## config.mk

```make
export PLATFORM = ihp-sg13g2
export DESIGN_NAME = aes_block_sequencer
export DESIGN_NICKNAME = d
export VERILOG_FILES = /design/src/rtl/aes_acc_pkg.sv /design/src/rtl/aes_word_buffer.sv /design/src/rtl/aes_block_sequencer.sv
export SDC_FILE = /design/constraint.sdc
export NUM_CORES = 1
export LEC_CHECK = 0
export ABC_AREA = 1
export BUFFER_PORTS_ARGS = -buffer_cell sg13g2_buf_1
export CORE_MARGIN = 30
export CORE_UTILIZATION = 36
export DETAILED_ROUTE_END_ITERATION = 7
export PLACE_DENSITY = 0.67
export SKIP_CTS_REPAIR_TIMING = 1
export SLEW_MARGIN = 20
export SYNTH_ARGS = -nofsm -noshare
export SYNTH_HDL_FRONTEND = slang
export SYNTH_SLANG_ARGS = --single-unit
```

## constraint.sdc

```tcl
create_clock -name hclk -period 4.3 [get_ports hclk]
set_clock_uncertainty 0.05 [all_clocks]
set_input_delay 1.075 -clock hclk [delete_from_list [all_inputs] [get_ports hclk]]
set_output_delay 1.075 -clock hclk [all_outputs]
set_load 0.03 [all_outputs]
```

## src/rtl/aes_acc_pkg.sv

```systemverilog
// Shared types and constants for the AES block sequencer.
package aes_acc_pkg;

    localparam int AES_BLOCK_W = 128;
    localparam int WORD_W      = 32;
    localparam int NUM_WORDS   = 4;
    localparam int ADDR_INC    = 4;
    localparam int WIDX_W      = $clog2(NUM_WORDS);

    typedef enum logic [2:0] {
        ST_IDLE,
        ST_READ,
        ST_CIPHER,
        ST_WAIT,
        ST_WRITE,
        ST_FINISH
    } state_t;

    // Bit offset of word slot idx inside a block: word 0 is the most significant.
    function automatic int word_lsb(input int idx);
        return (NUM_WORDS - 1 - idx) * WORD_W;
    endfunction

endpackage

```

## src/rtl/aes_word_buffer.sv

```systemverilog
// 4x32 block buffer: word writes while reading plaintext, a 128-bit parallel
// load for the AES result, and both 128-bit and word-indexed read views.
module aes_word_buffer
    import aes_acc_pkg::*;
(
    input  logic                   clk,
    input  logic                   rst,
    input  logic                   wr_en,
    input  logic [WIDX_W-1:0]      wr_idx,
    input  logic [WORD_W-1:0]      wr_data,
    input  logic                   ld_en,
    input  logic [AES_BLOCK_W-1:0] ld_data,
    input  logic [WIDX_W-1:0]      rd_idx,
    output logic [WORD_W-1:0]      rd_data,
    output logic [AES_BLOCK_W-1:0] blk
);

    logic [WORD_W-1:0] mem [NUM_WORDS];

    // Storage update; a parallel load wins over a word write.
    always_ff @(posedge clk) begin
        if (rst) begin
            for (int i = 0; i < NUM_WORDS; i++) mem[i] <= '0;
        end else if (ld_en) begin
            for (int i = 0; i < NUM_WORDS; i++) mem[i] <= ld_data[word_lsb(i) +: WORD_W];
        end else if (wr_en) begin
            mem[wr_idx] <= wr_data;
        end
    end

    // Read views: whole block and the currently indexed word.
    always_comb begin
        blk = '0;
        for (int i = 0; i < NUM_WORDS; i++) blk[word_lsb(i) +: WORD_W] = mem[i];
        rd_data = mem[rd_idx];
    end

endmodule

```

## src/rtl/aes_block_sequencer.sv

```systemverilog
// Moves plaintext blocks from memory through the AES core and writes the
// ciphertext back, one 32-bit bus word at a time.
module aes_block_sequencer #(
    parameter int NB_W      = 16,
    parameter int NUM_WORDS = 4
) (
    input  logic            hclk,
    input  logic            hrst,
    input  logic            start,
    input  logic [31:0]     src_addr,
    input  logic [31:0]     dst_addr,
    input  logic [NB_W-1:0] num_blocks,
    output logic            busy,
    output logic            done,
    output logic            error,
    output logic            mst_req,
    output logic            mst_write,
    output logic [31:0]     mst_addr,
    output logic [31:0]     mst_wdata,
    input  logic            mst_ack,
    input  logic            mst_err,
    input  logic [31:0]     mst_rdata,
    output logic            aes_start,
    output logic [127:0]    aes_din,
    input  logic [127:0]    aes_dout,
    input  logic            aes_done
);

    import aes_acc_pkg::*;

    localparam logic [WIDX_W-1:0] LAST_WORD = WIDX_W'(NUM_WORDS - 1);

    state_t            state, state_n;
    logic [31:0]       rd_ptr, wr_ptr;
    logic [NB_W-1:0]   blk_cnt;
    logic [WIDX_W-1:0] wcnt;
    logic              buf_wr, buf_ld;
    logic [WORD_W-1:0] buf_word;
    logic              good_ack, bad_ack;

    assign good_ack = mst_ack && !mst_err;
    assign bad_ack  = mst_ack &&  mst_err;

    aes_word_buffer u_buf (
        .clk     (hclk),
        .rst     (hrst),
        .wr_en   (buf_wr),
        .wr_idx  (wcnt),
        .wr_data (mst_rdata),
        .ld_en   (buf_ld),
        .ld_data (aes_dout),
        .rd_idx  (wcnt),
        .rd_data (buf_word),
        .blk     (aes_din)
    );

    // State register.
    always_ff @(posedge hclk) begin
        if (hrst) state <= ST_IDLE;
        else      state <= state_n;
    end

    // Next state and all state-decoded outputs.
    always_comb begin
        state_n   = state;
        busy      = (state != ST_IDLE);
        done      = 1'b0;
        mst_req   = 1'b0;
        mst_write = 1'b0;
        mst_addr  = '0;
        mst_wdata = '0;
        aes_start = 1'b0;
        buf_wr    = 1'b0;
        buf_ld    = 1'b0;
        case (state)
            ST_IDLE: begin
                if (start) state_n = (num_blocks == '0) ? ST_FINISH : ST_READ;
            end
            ST_READ: begin
                mst_req  = 1'b1;
                mst_addr = rd_ptr;
                buf_wr   = good_ack;
                if (bad_ack)                            state_n = ST_FINISH;
                else if (good_ack && wcnt == LAST_WORD) state_n = ST_CIPHER;
            end
            ST_CIPHER: begin
                aes_start = 1'b1;
                state_n   = ST_WAIT;
            end
            ST_WAIT: begin
                buf_ld = aes_done;
                if (aes_done) state_n = ST_WRITE;
            end
            ST_WRITE: begin
                mst_req   = 1'b1;
                mst_write = 1'b1;
                mst_addr  = wr_ptr;
                mst_wdata = buf_word;
                if (bad_ack) state_n = ST_FINISH;
                else if (good_ack && wcnt == LAST_WORD)
                    state_n = (blk_cnt == NB_W'(1)) ? ST_FINISH : ST_READ;
            end
            ST_FINISH: begin
                done    = 1'b1;
                state_n = ST_IDLE;
            end
            default: state_n = ST_IDLE;
        endcase
    end

    // Job registers: pointers, word/block counters and the sticky error flag.
    // wcnt wraps to 0 on its own after the last word of a block.
    always_ff @(posedge hclk) begin
        if (hrst) begin
            rd_ptr  <= '0;
            wr_ptr  <= '0;
            blk_cnt <= '0;
            wcnt    <= '0;
            error   <= 1'b0;
        end else begin
            case (state)
                ST_IDLE: begin
                    if (start) begin
                        rd_ptr  <= src_addr;
                        wr_ptr  <= dst_addr;
                        blk_cnt <= num_blocks;
                        wcnt    <= '0;
                        error   <= 1'b0;
                    end
                end
                ST_READ: begin
                    if (bad_ack) error <= 1'b1;
                    else if (good_ack) begin
                        rd_ptr <= rd_ptr + 32'(ADDR_INC);
                        wcnt   <= wcnt + 1'b1;
                    end
                end
                ST_WRITE: begin
                    if (bad_ack) error <= 1'b1;
                    else if (good_ack) begin
                        wr_ptr <= wr_ptr + 32'(ADDR_INC);
                        wcnt   <= wcnt + 1'b1;
                        if (wcnt == LAST_WORD) blk_cnt <= blk_cnt - 1'b1;
                    end
                end
                default: ;
            endcase
        end
    end

endmodule

```

## ihp-sg13g2_excerpts/config.mk

```make
# Some lines of ihp-sg13g2/config.mk
# The design's config.mk overrides what is set with ?=.
export DONT_USE_CELLS += \
sg13g2_lgcp_1 \
sg13g2_sighold \
sg13g2_slgcp_1 \
sg13g2_dfrbp_2
export IO_PLACER_V ?= Metal2
export IO_PLACER_H ?= Metal3
export MIN_ROUTING_LAYER    ?= Metal2
export MAX_ROUTING_LAYER    ?= Metal5
```

## ihp-sg13g2_excerpts/tech.lef

```lef
# Some lines of ihp-sg13g2/lef/sg13g2_tech.lef
LAYER Metal1
  TYPE ROUTING ;
  DIRECTION HORIZONTAL ;
  PITCH 0.42 ;
  WIDTH 0.16 ;
END Metal1
LAYER Metal2
  TYPE ROUTING ;
  DIRECTION VERTICAL ;
  PITCH 0.48 ;
  WIDTH 0.20 ;
END Metal2
LAYER Metal3
  TYPE ROUTING ;
  DIRECTION HORIZONTAL ;
  PITCH 0.42 ;
  WIDTH 0.20 ;
END Metal3
LAYER Metal4
  TYPE ROUTING ;
  DIRECTION VERTICAL ;
  PITCH 0.48 ;
  WIDTH 0.20 ;
END Metal4
LAYER Metal5
  TYPE ROUTING ;
  DIRECTION HORIZONTAL ;
  PITCH 0.42 ;
  WIDTH 0.20 ;
END Metal5
# Some lines of ihp-sg13g2/lef/sg13g2_stdcell.lef
SITE CoreSite
  CLASS CORE ;
  SIZE 0.48 BY 3.78 ;
END CoreSite
```

## ihp-sg13g2_excerpts/setRC.tcl

```tcl
# Some lines of ihp-sg13g2/setRC.tcl
# kohm/um and pF/um, for estimates until the routed wires are extracted.
set_layer_rc -layer Metal2 -resistance 2.53519E-03 -capacitance 1.69121E-04
set_layer_rc -layer Metal3 -resistance 1.54329E-03 -capacitance 1.82832E-04
set_layer_rc -layer Metal4 -resistance 6.31424E-04 -capacitance 1.66454E-04
set_layer_rc -layer Metal5 -resistance 6.84051E-04 -capacitance 8.57431E-05
set_wire_rc -signal -resistance 2.07259E-03 -capacitance 1.73072E-04
set_wire_rc -clock -resistance 2.48603E-03 -capacitance 1.44812E-04
```

## ihp-sg13g2_excerpts/cells.lib

```liberty
/* An excerpt, not the whole library; the values are those that the flow read. It holds, for a
   selection of cell families, the type with the most instances after synthesis (run 1). Some cells
   of the worst setup path after synthesis (run 1) are included. Delay tables are given for some
   arcs of that path, cut to the rows and columns near its slews and loads. Where several tables fit
   an arc's edges, the slowest sets its delay; tables that set no delay on this path are left out.
   Everything else is left out. */
/* ihp-sg13g2/lib/sg13g2_stdcell_typ_1p20V_25C.lib */
library (sg13g2_stdcell_typ_1p20V_25C) {
  delay_model : table_lookup;
  capacitive_load_unit (1,pf);
  leakage_power_unit : "1pW";
  time_unit : "1ns";
  voltage_unit : "1V";
  input_threshold_pct_fall : 50;
  input_threshold_pct_rise : 50;
  nom_temperature : 25;
  nom_voltage : 1.2;
  output_threshold_pct_fall : 50;
  output_threshold_pct_rise : 50;
  slew_lower_threshold_pct_fall : 20;
  slew_lower_threshold_pct_rise : 20;
  slew_upper_threshold_pct_fall : 80;
  slew_upper_threshold_pct_rise : 80;
  operating_conditions (sg13g2_stdcell_typ_1p20V_25C) {
    process : 1;
    temperature : 25;
    voltage : 1.2;
  }
  lu_table_template (TIMING_DELAY_7x7ds1) {
    variable_1 : input_net_transition;
    variable_2 : total_output_net_capacitance;
  }
  cell (sg13g2_a21o_1) {
    area : 12.7008;
    pin (X) {
      direction : "output";
      function : "((A1*A2)+B1)";
      timing () {
        related_pin : "A2";
        timing_sense : positive_unate;
        timing_type : combinational;
        when : "!B1";
        cell_rise (TIMING_DELAY_7x7ds1) {
          index_1 ("0.0966, 0.174, 0.3294");
          index_2 ("0.0234, 0.039, 0.0648");
          values ( \
            "0.188922, 0.232824, 0.304773", \
            "0.214277, 0.258252, 0.330322", \
            "0.252846, 0.296815, 0.3688" \
          );
        }
      }
    }
    pin (A1) {
      direction : "input";
      capacitance : 0.00271758;
    }
    pin (A2) {
      direction : "input";
      capacitance : 0.00280734;
    }
    pin (B1) {
      direction : "input";
      capacitance : 0.00263163;
    }
  }
  cell (sg13g2_a21oi_1) {
    area : 9.072;
    cell_leakage_power : 114.477;
    pin (Y) {
      direction : "output";
      function : "!((A1*A2)+B1)";
    }
    pin (A1) {
      direction : "input";
      capacitance : 0.00301392;
    }
    pin (A2) {
      direction : "input";
      capacitance : 0.00304949;
    }
    pin (B1) {
      direction : "input";
      capacitance : 0.00287829;
    }
  }
  cell (sg13g2_buf_1) {
    area : 7.2576;
    pin (X) {
      direction : "output";
      function : "A";
      timing () {
        related_pin : "A";
        timing_sense : positive_unate;
        timing_type : combinational;
        cell_rise (TIMING_DELAY_7x7ds1) {
          index_1 ("0.0186, 0.0966, 0.174");
          index_2 ("0.0234, 0.039, 0.0648, 0.108");
          values ( \
            "0.115315, 0.158891, 0.230819, 0.350969", \
            "0.149228, 0.192875, 0.26469, 0.385024", \
            "0.170779, 0.214343, 0.286279, 0.406452" \
          );
        }
      }
    }
    pin (A) {
      direction : "input";
      capacitance : 0.00226339;
    }
  }
  cell (sg13g2_dfrbpq_1) {
    area : 48.9888;
    cell_leakage_power : 510.516;
    pin (Q) {
      direction : "output";
      function : "IQ";
      timing () {
        related_pin : "CLK";
        timing_sense : non_unate;
        timing_type : rising_edge;
        cell_fall (TIMING_DELAY_7x7ds1) {
          index_1 ("0.0186, 0.0966");
          index_2 ("0.001, 0.0234");
          values ( \
            "0.154285, 0.209118", \
            "0.191894, 0.246853" \
          );
        }
      }
    }
    pin (CLK) {
      direction : "input";
      capacitance : 0.00276968;
    }
    pin (D) {
      direction : "input";
      capacitance : 0.00141962;
    }
    pin (RESET_B) {
      direction : "input";
      capacitance : 0.00508666;
    }
    ff (IQ,IQN) {
      clear : "RESET_B'";
      clocked_on : "CLK";
      next_state : "D";
    }
  }
  cell (sg13g2_inv_1) {
    area : 5.4432;
    cell_leakage_power : 63.0032;
    pin (Y) {
      direction : "output";
      function : "!(A)";
      timing () {
        related_pin : "A";
        timing_sense : negative_unate;
        timing_type : combinational;
        cell_fall (TIMING_DELAY_7x7ds1) {
          index_1 ("0.0186, 0.0966, 0.174");
          index_2 ("0.001, 0.0234");
          values ( \
            "0.0198838, 0.0721482", \
            "0.0396842, 0.11785", \
            "0.0504068, 0.151895" \
          );
        }
      }
    }
    pin (A) {
      direction : "input";
      capacitance : 0.00286745;
    }
  }
  cell (sg13g2_nor2_1) {
    area : 7.2576;
    pin (Y) {
      direction : "output";
      function : "!(A+B)";
      timing () {
        related_pin : "B";
        timing_sense : negative_unate;
        timing_type : combinational;
        cell_rise (TIMING_DELAY_7x7ds1) {
          index_1 ("0.0186, 0.0966");
          index_2 ("0.001, 0.0234");
          values ( \
            "0.0354437, 0.167884", \
            "0.0583183, 0.203188" \
          );
        }
      }
    }
    pin (A) {
      direction : "input";
      capacitance : 0.00304068;
    }
    pin (B) {
      direction : "input";
      capacitance : 0.00291906;
    }
  }
  cell (sg13g2_o21ai_1) {
    area : 9.072;
    cell_leakage_power : 126.64;
    pin (Y) {
      direction : "output";
      function : "!((A1+A2)*B1)";
    }
    pin (A1) {
      direction : "input";
      capacitance : 0.00337155;
    }
    pin (A2) {
      direction : "input";
      capacitance : 0.0033406;
    }
    pin (B1) {
      direction : "input";
      capacitance : 0.00320963;
    }
  }
}
```

* Use of the excerpt's cells after synthesis (run 1)
** Instances and area
- o21ai_1 :: count 304, area of all instances 2757.9 sq um
- inv_1 :: count 225, area of all instances 1224.7 sq um
- dfrbpq_1 :: count 216, area of all instances 10581.6 sq um
- a21oi_1 :: count 190, area of all instances 1723.7 sq um
- buf_1 :: count 113, area of all instances 820.1 sq um
- nor2_1 :: count 63, area of all instances 457.2 sq um
- a21o_1 :: count 26, area of all instances 330.2 sq um
- types not in the excerpt (24) :: count 443, area of all instances 4413.2 sq um
- all cells :: count 1580, area of all instances 22308.6 sq um

* Slew, load and delay along the worst setup path after synthesis (run 1)
Ideal clock, no wire load.
** Start of the path
- Path kind :: flip-flop to output port
- Clock arrival at the launching flip-flop :: 0.0000 ns
** Arc by arc
- dfrbpq_1 :: arc CLK->Q, transitions rise->fall, input transition 0.0000 ns, fanout 5, load capacitance 0.0149 pF, cell delay 0.1793 ns
- nor2_1 :: arc B->Y, transitions fall->rise, input transition 0.0543 ns, fanout 2, load capacitance 0.0059 pF, cell delay 0.0760 ns
- inv_1 :: arc A->Y, transitions rise->fall, input transition 0.0728 ns, fanout 3, load capacitance 0.0087 pF, cell delay 0.0579 ns
- nor2_1 :: arc B->Y, transitions fall->rise, input transition 0.0427 ns, fanout 5, load capacitance 0.0134 pF, cell delay 0.1177 ns
- buf_1 :: arc A->X, transitions rise->rise, input transition 0.1292 ns, fanout 10, load capacitance 0.0268 pF, cell delay 0.1678 ns
- buf_1 :: arc A->X, transitions rise->rise, input transition 0.1179 ns, fanout 10, load capacitance 0.0296 pF, cell delay 0.1725 ns
- buf_1 :: arc A->X, transitions rise->rise, input transition 0.1292 ns, fanout 10, load capacitance 0.0562 pF, cell delay 0.2498 ns
- a21o_1 :: arc A2->X, transitions rise->rise, input transition 0.2362 ns, fanout 1, load capacitance 0.0300 pF, cell delay 0.2483 ns
** At the end point
- Data arrival time :: 1.2694 ns
- Data required time :: 3.1750 ns
- Slack :: 1.9056 ns

==> results.md, run 1 <==
- The pin count of the biggest net entering global routing is 9.
- The kind of cell adding the most delay to the critical path is buffers and inverters.
- The signal on the critical path passes through nand2_1 -> nor2_1 -> inv_1 -> buf_1 -> buf_1 -> buf_1 -> buf_1 -> buf_1 -> o21ai_1 -> buf_1.
- In this run the power density over the cells is 236 nW/um2.
- Together, buffers and inverters on the worst path number 7.
- The initial antenna violation count is 0.
- TritonCTS built the clock tree.
- The total number of nets in the final design is ~2500.
- The number of warnings issued by yosys is 1.
- The detailed-router iteration count before antenna repair is 5.
- After detailed routing, the average wire length per cell comes to 34.2 um.
- The DRC violation total after the first TritonRoute iteration is between 1000 and 1500.
- The post-route netlist has 2.65% of its cells at a drive strength greater than 1.
- The number of library cell types mapped by synthesis is 31.
- The vias per cell is 6.03.
- The chip width is 309 um.
- The die covers approximately 95000 um2.
- The largest vdd supply drop is 6.64 mV.
- After technology mapping, the gate count stands at 1580.
- The H-tree was split into 2 levels.
- The worst path in the final design needs a cycle of 3.29 ns, including I/O delays and setup.
- The transition time at the pin with the least slew margin is 0.619 ns.
- The number of buffers inserted during clock tree synthesis is 32.
- Sorting the synthesized cells by area gives the leading types as dfrbpq_1 47%, o21ai_1 12%, a21oi_1 7.7%.
- Data on the critical path arrives at its endpoint at 2.17 ns.
- The area growth from synthesis to layout is 28.6%.
- After floorplanning, the core was divided into 65 placement rows.
- The largest individual stage delay along the critical path comes from the cell nor2_1.
- Once the floorplan was initialized, standard cells occupied 36.5% of the core.
- The final count of pins violating max slew is 0.
- The number of antenna diodes in the final layout is 0.
- The most used flip-flop cell after synthesis is dfrbpq_1.
- STA classifies the critical path endpoint as an output port.
- The most common cell type on the critical path is buf_1.
- After clock tree synthesis, the clock-pin slew on the worst setup and hold paths is 0.03 ns.
- Tap insertion was completed with 0 tapcells.
- The count of buffers from port buffering is around 440.
- The clock net sink count is 216.
- In this run the critical register-to-register path is launched from rd_ptr[2].
- Summed over all layers, the routed wires come to 78.7 mm.
- The mux share of post-synthesis cell area is 0%.
- The flow ran to the end, and the final reports show no timing, DRC or antenna violations.
- The master cell of the clock root buffer is buf_8.
- The maximum root-to-sink buffer count is 3.
- The combinational family with the most area after synthesis is compound AO/OA/AOI/OAI gates.
- Setup repair after global routing left no endpoint under its margin.
- The first global-routing pass estimated 109 mm of wire.
- The path with the worst hold slack has its endpoint at error.
- Along the worst path, the maximum fanout reaches 8.
- Along the worst hold path, the cell count comes to 2.
- The library cells used most frequently in the layout, excluding fill and tap cells, are 593 x buf_1, 304 x o21ai_1, 225 x inv_1.
- The synthesized netlist devotes 12.5% of its cell area to simple gates.
- Final hold analysis gives a worst-case slack of 0.234 ns.
- Derived from the worst setup path, the maximum achievable clock frequency is 304 MHz.
- Setup violations remaining at the end of the flow were counted as 0.
- The most frequent standard cell in the layout excluding fill and tap cells is buf_1.
- Across every metal layer, demand over resource in global routing totals roughly 10%.
- The number of max-fanout violations in the final report is 0.
- Detailed placement ended at an HPWL of 66.6 mm.
- The biggest area consumer among synthesized cells is dfrbpq_1.
- Summing the areas of all xor and xnor instances in the mapped netlist gives 0.716% of the synthesized area.
- From bottom edge to top edge, the die measures slightly above 300 um.
- The number of hold violations in the final report is 0.
- On the worst path, the slowest cell contributes a delay of 0.23 ns.
- The DRC violation count after routing is 0.
- The startpoint of the worst hold path is error.
- The data required time at the worst endpoint is 3.17 ns.
- The synthesized-area fraction occupied by ao, oa, aoi and oai cells is 29.9%.
- The sequential area share after synthesis is 47.4%.
- The count of cells along the worst register-to-register path is 20.
- The tightest min-delay check is of the flip-flop to flip-flop type.
- The post-synthesis instance area is 22300 um2.
- The critical path is of the flip-flop to output port type.
- Setup slack closes at slightly above 1 ns.
- The number of global-route vias before repair is 13700.
- In the finished design, the share of the clock period the worst path needs comes to 76.6%.
- The routed layout has 13900 vias.
- The clock latency reported for the late side of the worst-skew pair is between 0.3 and 0.4 ns.
- The congestion estimate from routability-driven global placement came to 0.660.
- The count of pins on the block boundary is around 440.
- The setup slack of the worst register-to-register path is 1.43 ns.
- In this run, synthesis produced a sequential element count of approximately 220.
- The global route total overflow is 0.
- The worst setup path is launched from a flip-flop.
- The residual antenna-violating net count after detailed routing is 0.
- The top cell type by area accounts for approximately 47% of the synthesized area.
- The area of the core region is 61100 um2.
- The worst max-slew margin expressed relative to the limit is between 70% and 80%.
- The average instance in the mapped netlist occupies about 14 um2.
- Setup total negative slack on the finished layout was measured at 0 ns.
- For this design the static power due to leakage is 2130 nW.
- The endpoint identified for the worst register-to-register timing path is rd_ptr[31].
- The number of maximum-capacitance violations is 0.
- At the placement stage, the worst setup path has a slack of approximately 1.2 ns.
==> how the worst max path moves through the flow <==
stage	slack [ns]	cells after the start	from	endpoint
floorplan	1.91	7	state[0]	mst_addr[21]
global placement	1.26	11	mst_ack	u_buf.mem[2][8]
detailed placement	1.16	11	mst_ack	u_buf.mem[2][5]
CTS	1.01	10	state[0]	mst_addr[15]
global route	0.82	10	state[0]	mst_addr[18]
finish	1.01	10	state[0]	mst_addr[15]
==> registers in the layout, summed over array words and instances (netlist names), named ones only <==
name and flops:
blk_cnt 16, u_buf.mem 128, rd_ptr 32, state 3, wcnt 2, wr_ptr 32, error 1
==> cell type report <==
cell class / count / area (um2)
fill: 3766 / 32400
tie: 216 / 1570
timing repair buffer: 594 / 4310
clock buffer: 33 / 1390
inverter: 225 / 1220
multi-input combinational: 1018 / 9610
sequential: 216 / 10600
==> worst reg2reg max path, stage by stage (launching register included) <==
cell,delay [ns]
dfrbpq_1,0.21
nand2_1,0.07
nor2_2,0.08
nand2_2,0.07
nor2_2,0.08
nand2_2,0.07
nor2b_2,0.08
nand2_2,0.08
nor2_2,0.09
nand4_1,0.26
nor3_2,0.17
nand4_1,0.33
nor3_2,0.18
nand3_1,0.26
nor2_2,0.12
nand2_2,0.07
nor2_2,0.15
nand3b_1,0.12
nand2_1,0.05
nor2b_1,0.10
nor2_1,0.04
==> through the flow <==
step                      total power, W  util, %  instances  instance area, um2
final                            0.00676     47.0       2302               28700
after global routing             0.00705     47.0       2302               28700
after CTS                        0.00676     47.0       2302               28700
after detailed placement         0.00511     44.7       2269               27300
after global placement           0.00508     44.7       2269               27300
after floorplan                  0.00449        -       1795               23900
==> per-layer routing <==
layer	GRT usage [%]	wire length (um)	up-vias
Metal1	-	-	6861
Metal2	24.2	37100	6464
Metal3	17.4	38100	549
Metal4	0.153	3540	2
Metal5	0	7	-
==> cell families (layout without fill, tap and decap cells) <==
logic type                Yosys count  count (layout)
AOI/OAI and AO/OA                 680             680
buffers and inverters             345             852
and+or+nand+nor                   327             327
DFF                               216             216
xor gates and xnor gates           11              11
other                               1             216
==> power breakdown <==
group / internal, W / total, W / switching [W]
logic: 0.000508 / 0.00171 / 0.00120
clock network: 0.00103 / 0.00164 / 0.000616
registers: 0.00321 / 0.00340 / 0.000195
total: 0.00474 / 0.00676 / 0.00201
==> synthesized netlist by cell type (6+ instances only) <==
library cell and number:
o21ai_1 304, inv_1 225, dfrbpq_1 216, a21oi_1 190, a22oi_1 129, nand2_1 120, buf_1 113, nor2_1 63
a221oi_1 29, nor3_1 28, a21o_1 26, nand3_1 25, nor2b_1 19, nand2b_1 13, nand4_1 13, nor4_1 12
nor2_2 10, xnor2_1 10, nor3_2 7, buf_2 6, nand2_2 6
No activity file was read; power rests on OpenSTA's default activity.
==> run 2, diff against run 1 <==
- clock period: 4.3 -> 3.1 ns (I/O delays scaled with it)
==> run 2 against run 1 <==
Die area unchanged. First-iteration DRC count decreased by 14%. Via count increased by 0.31%. Largest cell class unchanged. Sequential power increased by 39%. Design area increased by 0.39%. Total power increased by 39%.
==> results.md, run 2 (synthesis gave the netlist of run 1 again) <==
- Outcome: finished, final reports clean (unchanged).
- The cell area after layout was 28800 um2 (was 28700 um2).
- The starting density of the core came to 36.5% (unchanged).
- The final weighted congestion in routability-driven placement came to 0.656 (was 0.660).
- The TritonCTS clock tree is done (unchanged).
- The clock latency reported for the late side of the worst-skew pair is 0.31 ns (about the same).
- The well tap count is 0 (unchanged).
- The final count of pins violating max slew came to 0 (unchanged).
- The worst hold-check path type is flip-flop to flip-flop (unchanged).
- The master cell of the clock root buffer was buf_8 (unchanged).
- The CTS H-tree depth is 2 (unchanged).
- The overall routed net length is 79.0 mm (was 78.7 mm).
- The top fanout value on the critical path came to 7 (was 8).
- The routed design could run at a clock period as short as approximately 2.8 ns.
- The number of buffer and inverter instances along the worst setup path was 5 (was 7).
- The start of the worst register-to-register path is rd_ptr[2] (unchanged).
- The ratio of cells with drive above 1 in the final layout came to 3.02% (was 2.65%).
- The total global-route track usage was 10.4% (was 10.3%).
- The startpoint class of the critical path is a flip-flop (unchanged).
- The wire length per cell after detailed routing is 34.1 um (was 34.2 um).
- The global route total overflow was 0 (unchanged).
- The flip-flop count of the largest register after layout is 128 (unchanged).
- The Metal4 track demand over resource in global routing is 0.126% (was 0.153%).
- The detailed-router iteration count before antenna repair is 5 (unchanged).
- The count of pins on the block boundary is 444 (unchanged).
- The die boundary height was 309 um (unchanged).
- The final critical path takes up 88.9% of the cycle.
- The wire length of the first global-routing pass came to 110 mm (was 109 mm).
- The area growth from synthesis to layout is 29.1% (was 28.6%).
- The count of inserted antenna diode cells is 0 (unchanged).
- The Metal2 usage in global routing is 24.0% (was 24.2%).
- Unrepaired setup endpoints after global routing: no (unchanged).
- The final HPWL from detailed placement is 67.3 mm (was 66.6 mm).
- The internal power is 0.00658 W (was 0.00474 W).
- The register ranked first by flip-flop count is u_buf.mem (unchanged).
- The power per standard cell area came to 326 nW/um2 (was 236 nW/um2).
- The kind of cell adding the most delay to the critical path is buffers and inverters (unchanged).
- The chip width is 309 um (unchanged).
- The largest vdd supply drop came to 4.99 mV (was 6.64 mV).
- The startpoint of the worst hold path is error (unchanged).
- The pin count of the biggest net entering global routing is 9 (unchanged).
- The data required time at the worst endpoint came to 2.27 ns (was 3.17 ns).
- The leakage power is 2120 nW (was 2130 nW).
- The floorplan row count was 65 (unchanged).
- The number of max-fanout violations in the final report was 0 (unchanged).
- The area of the core region was 61100 um2 (unchanged).
- The launching instance or port of the critical path is state[0] (unchanged).
- The total number of nets in the final design is 2562 (was 2549).
- The number of global-route vias before repair is 13800 (was 13700).
- The maximum root-to-sink buffer count is 3 (unchanged).
- The maximum operating frequency is 363 MHz.
- The worst max-slew margin expressed relative to the limit came to 75.9% (was 75.3%).
- The vias per cell is 6.01 (was 6.03).
- The register share of total power is 50.4% (was 50.3%).
- The clock input transition at the sequential cells of the worst setup and hold paths was 0.03 ns (about the same).
- The layer with the highest usage after global routing is Metal2 (unchanged).
- The global routing usage on Metal3 is 17.8% (was 17.4%).
- Commonest non-fill, non-tap cells in the layout: 597 x buf_1, 304 x o21ai_1, 225 x inv_1 (was 593 x buf_1, 304 x o21ai_1, 225 x inv_1).
- The highest-delay cell along the critical path is nor2_1 (unchanged).
- The total of endpoints with negative setup slack in the final report is 0 (unchanged).
- The share of total power consumed by net switching was 29.8% (about the same).
- The number of buffers inserted during clock tree synthesis is 32 (unchanged).
- The combinational share of power is 25.4% (was 25.3%).
- The most frequent standard cell in the layout excluding fill and tap cells is buf_1 (unchanged).
- The DRC violation count after routing is 0 (unchanged).
- The clock share of power came to 24.1% (was 24.3%).
- The number of maximum-capacitance violations is 0 (unchanged).
- The number of hold violations in the final report is 0 (unchanged).
- The initial antenna violation count is 0 (unchanged).
- The DRC violation total after the first TritonRoute iteration came to 920 (was 1075).
- The count of buffers from port buffering is 443 (unchanged).
- The clock net sink count is 216 (unchanged).
- The post-placement cell area came to 27400 um2 (was 27300 um2).
- The total number of vias was 13900 (about the same).
- The full die area came to 95500 um2 (unchanged).
- The fill cell total of the finished layout was 3800 (was 3766).
- The start-to-end type of the worst setup path is flip-flop to output port (unchanged).
- Top Registers: u_buf.mem: 128 flops, rd_ptr: 32 flops, wr_ptr: 32 flops (unchanged).
- Chain of cells forming the critical path: nor2_1 -> inv_1 -> nor2_1 -> inv_1 -> buf_1 -> buf_1 -> nor2_1 -> a21o_1 -> buf_1 (was nand2_1 -> nor2_1 -> inv_1 -> buf_1 -> buf_1 -> buf_1 -> buf_1 -> buf_1 -> o21ai_1 -> buf_1).
- The residual antenna-violating net count after detailed routing is 0 (unchanged).
- The net switching power is 0.00279 W (was 0.00201 W).
- The arrival time reported for the critical path endpoint is 1.93 ns (was 2.17 ns).
- The delay of the slowest cell on the worst path was 0.24 ns (was 0.23 ns).
- The type of element capturing the critical path is an output port (unchanged).
- The final total negative setup slack is 0 ns (unchanged).
- The transition time at the pin with the least slew margin is 0.603 ns (was 0.619 ns).
-- run 2: changes by cell type in the layout (fill, tap and decap cells not counted) --
cell   change
buf_1      +4
buf_2      +9
-- run 2: final timing paths --
| check | endpoint | slack, ns | cells after the start |
|---|---|---|---|
| setup / recovery | mst_addr[14] | 0.34 | 9 |
| hold reg to reg | error | 0.24 | 2 |
| hold / removal | error | 0.24 | 2 |
| setup reg to reg | rd_ptr[31] | 0.35 | 20 |
-- run 2: worst register-to-register path, delay by kind of cell, from the launching register on --
family	cells	stage delay, ns
DFF	1	0.22
and+or+nand+nor	20	2.36
-- run 2: layer usage --
metal	wire length, um	share of wire (%)
Metal2	36600	46
Metal4	3710	4.7
Metal5	437	0.55
Metal3	38300	48
-- run 2: per-stage QoR --
step / std cells / power, W / util (%) / setup WS (ns) / hold slack [ns]
floorplan: 1795 / 0.00623 / - / 0.904 / 0.219
global placement: 2282 / 0.00707 / 44.9 / 0.556 / 0.232
detailed placement: 2282 / 0.00712 / 44.9 / 0.418 / 0.234
CTS: 2315 / 0.00939 / 47.1 / 0.320 / 0.244
global route: 2315 / 0.00979 / 47.1 / 0.0879 / 0.263
finish: 2315 / 0.00938 / 47.1 / 0.344 / 0.240
-- run 2: power by group through the flow --
stage	logic, W	registers [W]	clock network (W)
after CTS	0.00237	0.00473	0.00229
after floorplan	0.00146	0.00477	0
after detailed placement	0.00235	0.00476	0
after global placement	0.00232	0.00474	0
final	0.00239	0.00473	0.00226
after global routing	0.00264	0.00477	0.00238
-- run 2: final cells by class --
cell class / instances / area [um2] / share of cell area (%)
repair buffers: 607 / 4420 / 15.4
inverters: 225 / 1220 / 4.25
tie cells: 216 / 1570 / 5.44
clock buffers: 33 / 1390 / 4.82
multi-input cells: 1018 / 9610 / 33.4
flip-flops and latches: 216 / 10600 / 36.7
==> run 3, diff against run 2 <==
- CELL_PAD_IN_SITES_DETAIL_PLACEMENT: unset -> 1
- CELL_PAD_IN_SITES_GLOBAL_PLACEMENT: unset -> 2
- CORE_UTILIZATION: 36 -> 32
- PLACE_DENSITY: 0.67 -> 0.9
==> run 3 against run 2 <==
Core utilization decreased by 5.1 points. Combinational power increased by 3%. Final cell count increased by 0.30%. Clock-buffer cell count unchanged. Clock power about the same. Die area increased by 10%. Largest cell class unchanged. Largest power group unchanged.
==> results.md, run 3 (synthesis gave the netlist of run 1 again) <==
- Outcome: finished, final reports clean (unchanged).
- The number of buffer and inverter instances along the worst setup path is 0 (was 5).
- The detailed-router iteration count before antenna repair is 5 (unchanged).
- The flip-flop count of the largest register after layout is 128 (unchanged).
- The worst max-slew margin expressed relative to the limit came to 74.9% (was 75.9%).
- The startpoint of the worst hold path was wr_ptr[0] (was error).
- The total chip power is 0.00948 W (was 0.00938 W).
- The arrival time reported for the critical path endpoint is 2.92 ns (was 1.93 ns).
- Commonest non-fill, non-tap cells in the layout: 600 x buf_1, 304 x o21ai_1, 225 x inv_1 (was 597 x buf_1, 304 x o21ai_1, 225 x inv_1).
- The share of the clock period used by the worst path came to 89.6% (was 88.9%).
- The data required time at the worst endpoint is 3.25 ns (was 2.27 ns).
- The final total negative setup slack is 0 ns (unchanged).
- The transition time at the pin with the least slew margin is 0.629 ns (was 0.603 ns).
- The start-to-end type of the worst setup path is flip-flop to flip-flop (was flip-flop to output port).
- The vias per cell is 6.00 (was 6.01).
- The ratio of cells with drive above 1 in the final layout is 3.19% (was 3.02%).
- The worst hold-check path type is flip-flop to flip-flop (unchanged).
- The post-layout instance count excluding filler cells is 2322 (was 2315).
- The CTS H-tree depth came to 2 (unchanged).
- The die boundary height is 324 um (was 309 um).
- The number of hold violations in the final report was 0 (unchanged).
- The clock net sink count came to 216 (unchanged).
- The full die area is 105000 um2 (was 95500 um2).
- The number of cells after detailed placement came to 2289 (was 2282).
- The total number of vias came to 13900 (about the same).
- The top fanout value on the critical path was 8 (was 7).
- The total of endpoints with negative setup slack in the final report was 0 (unchanged).
- The start of the worst register-to-register path is rd_ptr[2] (unchanged).
- The leakage power came to 2360 nW (was 2120 nW).
- The most frequent standard cell in the layout excluding fill and tap cells is buf_1 (unchanged).
- The DRC violation total after the first TritonRoute iteration is 939 (was 920).
- The total global-route track usage was 10.2% (was 10.4%).
- The clock latency reported for the late side of the worst-skew pair came to 0.31 ns (about the same).
- The delay of the slowest cell on the worst path is 0.31 ns (was 0.24 ns).
- The setup slack of the worst register-to-register path is 0.32 ns (was 0.35 ns).
- The number of max-fanout violations in the final report is 0 (unchanged).
- The startpoint class of the critical path is a flip-flop (unchanged).
- The internal power is 0.00659 W (was 0.00658 W).
- The final weighted congestion in routability-driven placement is 0.645 (was 0.656).
- The final HPWL from detailed placement is 72.5 mm (was 67.3 mm).
- The master cell of the clock root buffer is buf_8 (unchanged).
- The highest-delay cell along the critical path is nand4_1 (was nor2_1).
- The floorplan row count is 69 (was 65).
- The pin count of the biggest net entering global routing came to 9 (unchanged).
- The combinational share of power is 25.9% (was 25.4%).
- The Metal3 wire length was 40.1 mm (was 38.3 mm).
- The count of pins on the block boundary came to 444 (unchanged).
- The kind of cell adding the most delay to the critical path was simple AND/OR/NAND/NOR gates (was buffers and inverters).
- The launching instance or port of the critical path is rd_ptr[2] (was state[0]).
- The chip width was 324 um (was 309 um).
- The maximum operating frequency was 360 MHz (was 363 MHz).
- The number of maximum-capacitance violations is 0 (unchanged).
- The net switching power is 0.00289 W (was 0.00279 W).
- The initial antenna violation count came to 0 (unchanged).
- The area of the core region is 68700 um2 (was 61100 um2).
- Unrepaired setup endpoints after global routing: no (unchanged).
- Top Registers: u_buf.mem: 128 flops, rd_ptr: 32 flops, wr_ptr: 32 flops (unchanged).
- The final period demand of the worst path is 2.78 ns (was 2.76 ns).
- The DRC violation count after routing is 0 (unchanged).
- The maximum root-to-sink buffer count is 3 (unchanged).
- The final count of pins violating max slew is 0 (unchanged).
- The register share of total power came to 49.9% (was 50.4%).
- The register ranked first by flip-flop count was u_buf.mem (unchanged).
- The number of buffers inserted during clock tree synthesis is 32 (unchanged).
- The power per standard cell area is 329 nW/um2 (was 326 nW/um2).
- The Metal4 wirelength from detailed routing is 2.08 mm (was 3.71 mm).
- The TritonCTS clock tree was done (unchanged).
- The area growth from synthesis to layout is 29.4% (was 29.1%).
- The type of element capturing the critical path is a flip-flop (was output port).
- The count of buffers from port buffering is 443 (unchanged).
- The starting density of the core is 32.5% (was 36.5%).
- The overall routed net length is 85.2 mm (was 79.0 mm).
- The number of global-route vias before repair is 14500 (was 13800).
- The well tap count is 0 (unchanged).
- The wire length of the first global-routing pass was 120 mm (was 110 mm).
- The largest vdd supply drop came to 5.29 mV (was 4.99 mV).
- The total routed wire length on the Metal2 layer is 42.9 mm (was 36.6 mm).
- The most common cell type on the critical path is nor2_2.
- The clock input transition at the sequential cells of the worst setup and hold paths came to 0.03 ns (about the same).
- The total number of nets in the final design came to 2569 (was 2562).
- Chain of cells forming the critical path: nand2_1 -> nor2_2 -> nand2_2 -> nor2_2 -> nand2_2 -> nor2b_2 -> nand2_2 -> nor2_2 -> nand4_1 -> nor3_2 -> nand4_1 -> nor3_2 -> nand3_1 -> nor2_2 -> nand2_2 -> nor2_2 -> nand3b_1 -> nand2_1 -> nor2b_1 -> nor2_1 (was nor2_1 -> inv_1 -> nor2_1 -> inv_1 -> buf_1 -> buf_1 -> nor2_1 -> a21o_1 -> buf_1).
- The wire length per cell after detailed routing is 36.7 um (was 34.1 um).
- The count of inserted antenna diode cells was 0 (unchanged).
- The share of total power consumed by net switching is 30.5% (was 29.8%).
- The fraction of the core area covered by cells at the end of the flow is 42.0% (was 47.1%).
- The global route total overflow is 0 (unchanged).
- The clock share of power is 24.2% (was 24.1%).
- The residual antenna-violating net count after detailed routing is 0 (unchanged).
## run 3: cell types whose count changed in the layout (fill, tap and decap cells not counted), sizes merged
cell	previous run	this run
buf	640	647
## run 3: per-layer routing
metal   global-route usage, %  share of wire (%)  up-vias
Metal5                      0              0.054        -
Metal4                  0.140                2.4        5
Metal3                   17.0                 47      312
Metal2                   24.3                 50     6690
Metal1                      -                  -     6919
## run 3: final timing paths
| check | endpoint | cells after the start |
|---|---|---|
| setup / recovery | rd_ptr[31] | 20 |
| hold / removal | wr_ptr[0] | 2 |
| setup reg to reg | rd_ptr[31] | 20 |
| hold reg to reg | wr_ptr[0] | 2 |
## run 3: power groups by stage
stage | Combinational (W) | Clock [W] | Sequential [W]
4_1_cts | 0.00246 | 0.00231 | 0.00473
3_3_place_gp | 0.00238 | 0 | 0.00475
6_report | 0.00246 | 0.00229 | 0.00473
5_1_grt | 0.00272 | 0.00242 | 0.00477
2_1_floorplan | 0.00146 | 0 | 0.00477
3_5_place_dp | 0.00244 | 0 | 0.00476
## run 3: through the flow
stage | setup WS, ns | area (um2) | hold slack, ns
finish | 0.322 | 28900 | 0.248
global placement | 0.544 | 27500 | 0.234
detailed placement | 0.397 | 27500 | 0.244
floorplan | 0.904 | 23900 | 0.219
CTS | 0.330 | 28900 | 0.251
global route | 0.0651 | 28900 | 0.263
## run 3: final cells by class
| cell class | count | area [um2] |
|---|---|---|
| sequential | 216 | 10600 |
| fill | 5202 | 39900 |
| timing repair buffer | 614 | 4490 |
| tie | 216 | 1570 |
| inverter | 225 | 1220 |
| multi-input combinational | 1018 | 9610 |
| clock buffer | 33 | 1390 |
## run 3: worst min-delay path: cells and delay by family (launching register included)
family	cells	cell delay [ns]
AO/OA/AOI/OAI	1	0.06
flip-flops	1	0.17
buffers and inverters	1	0.04
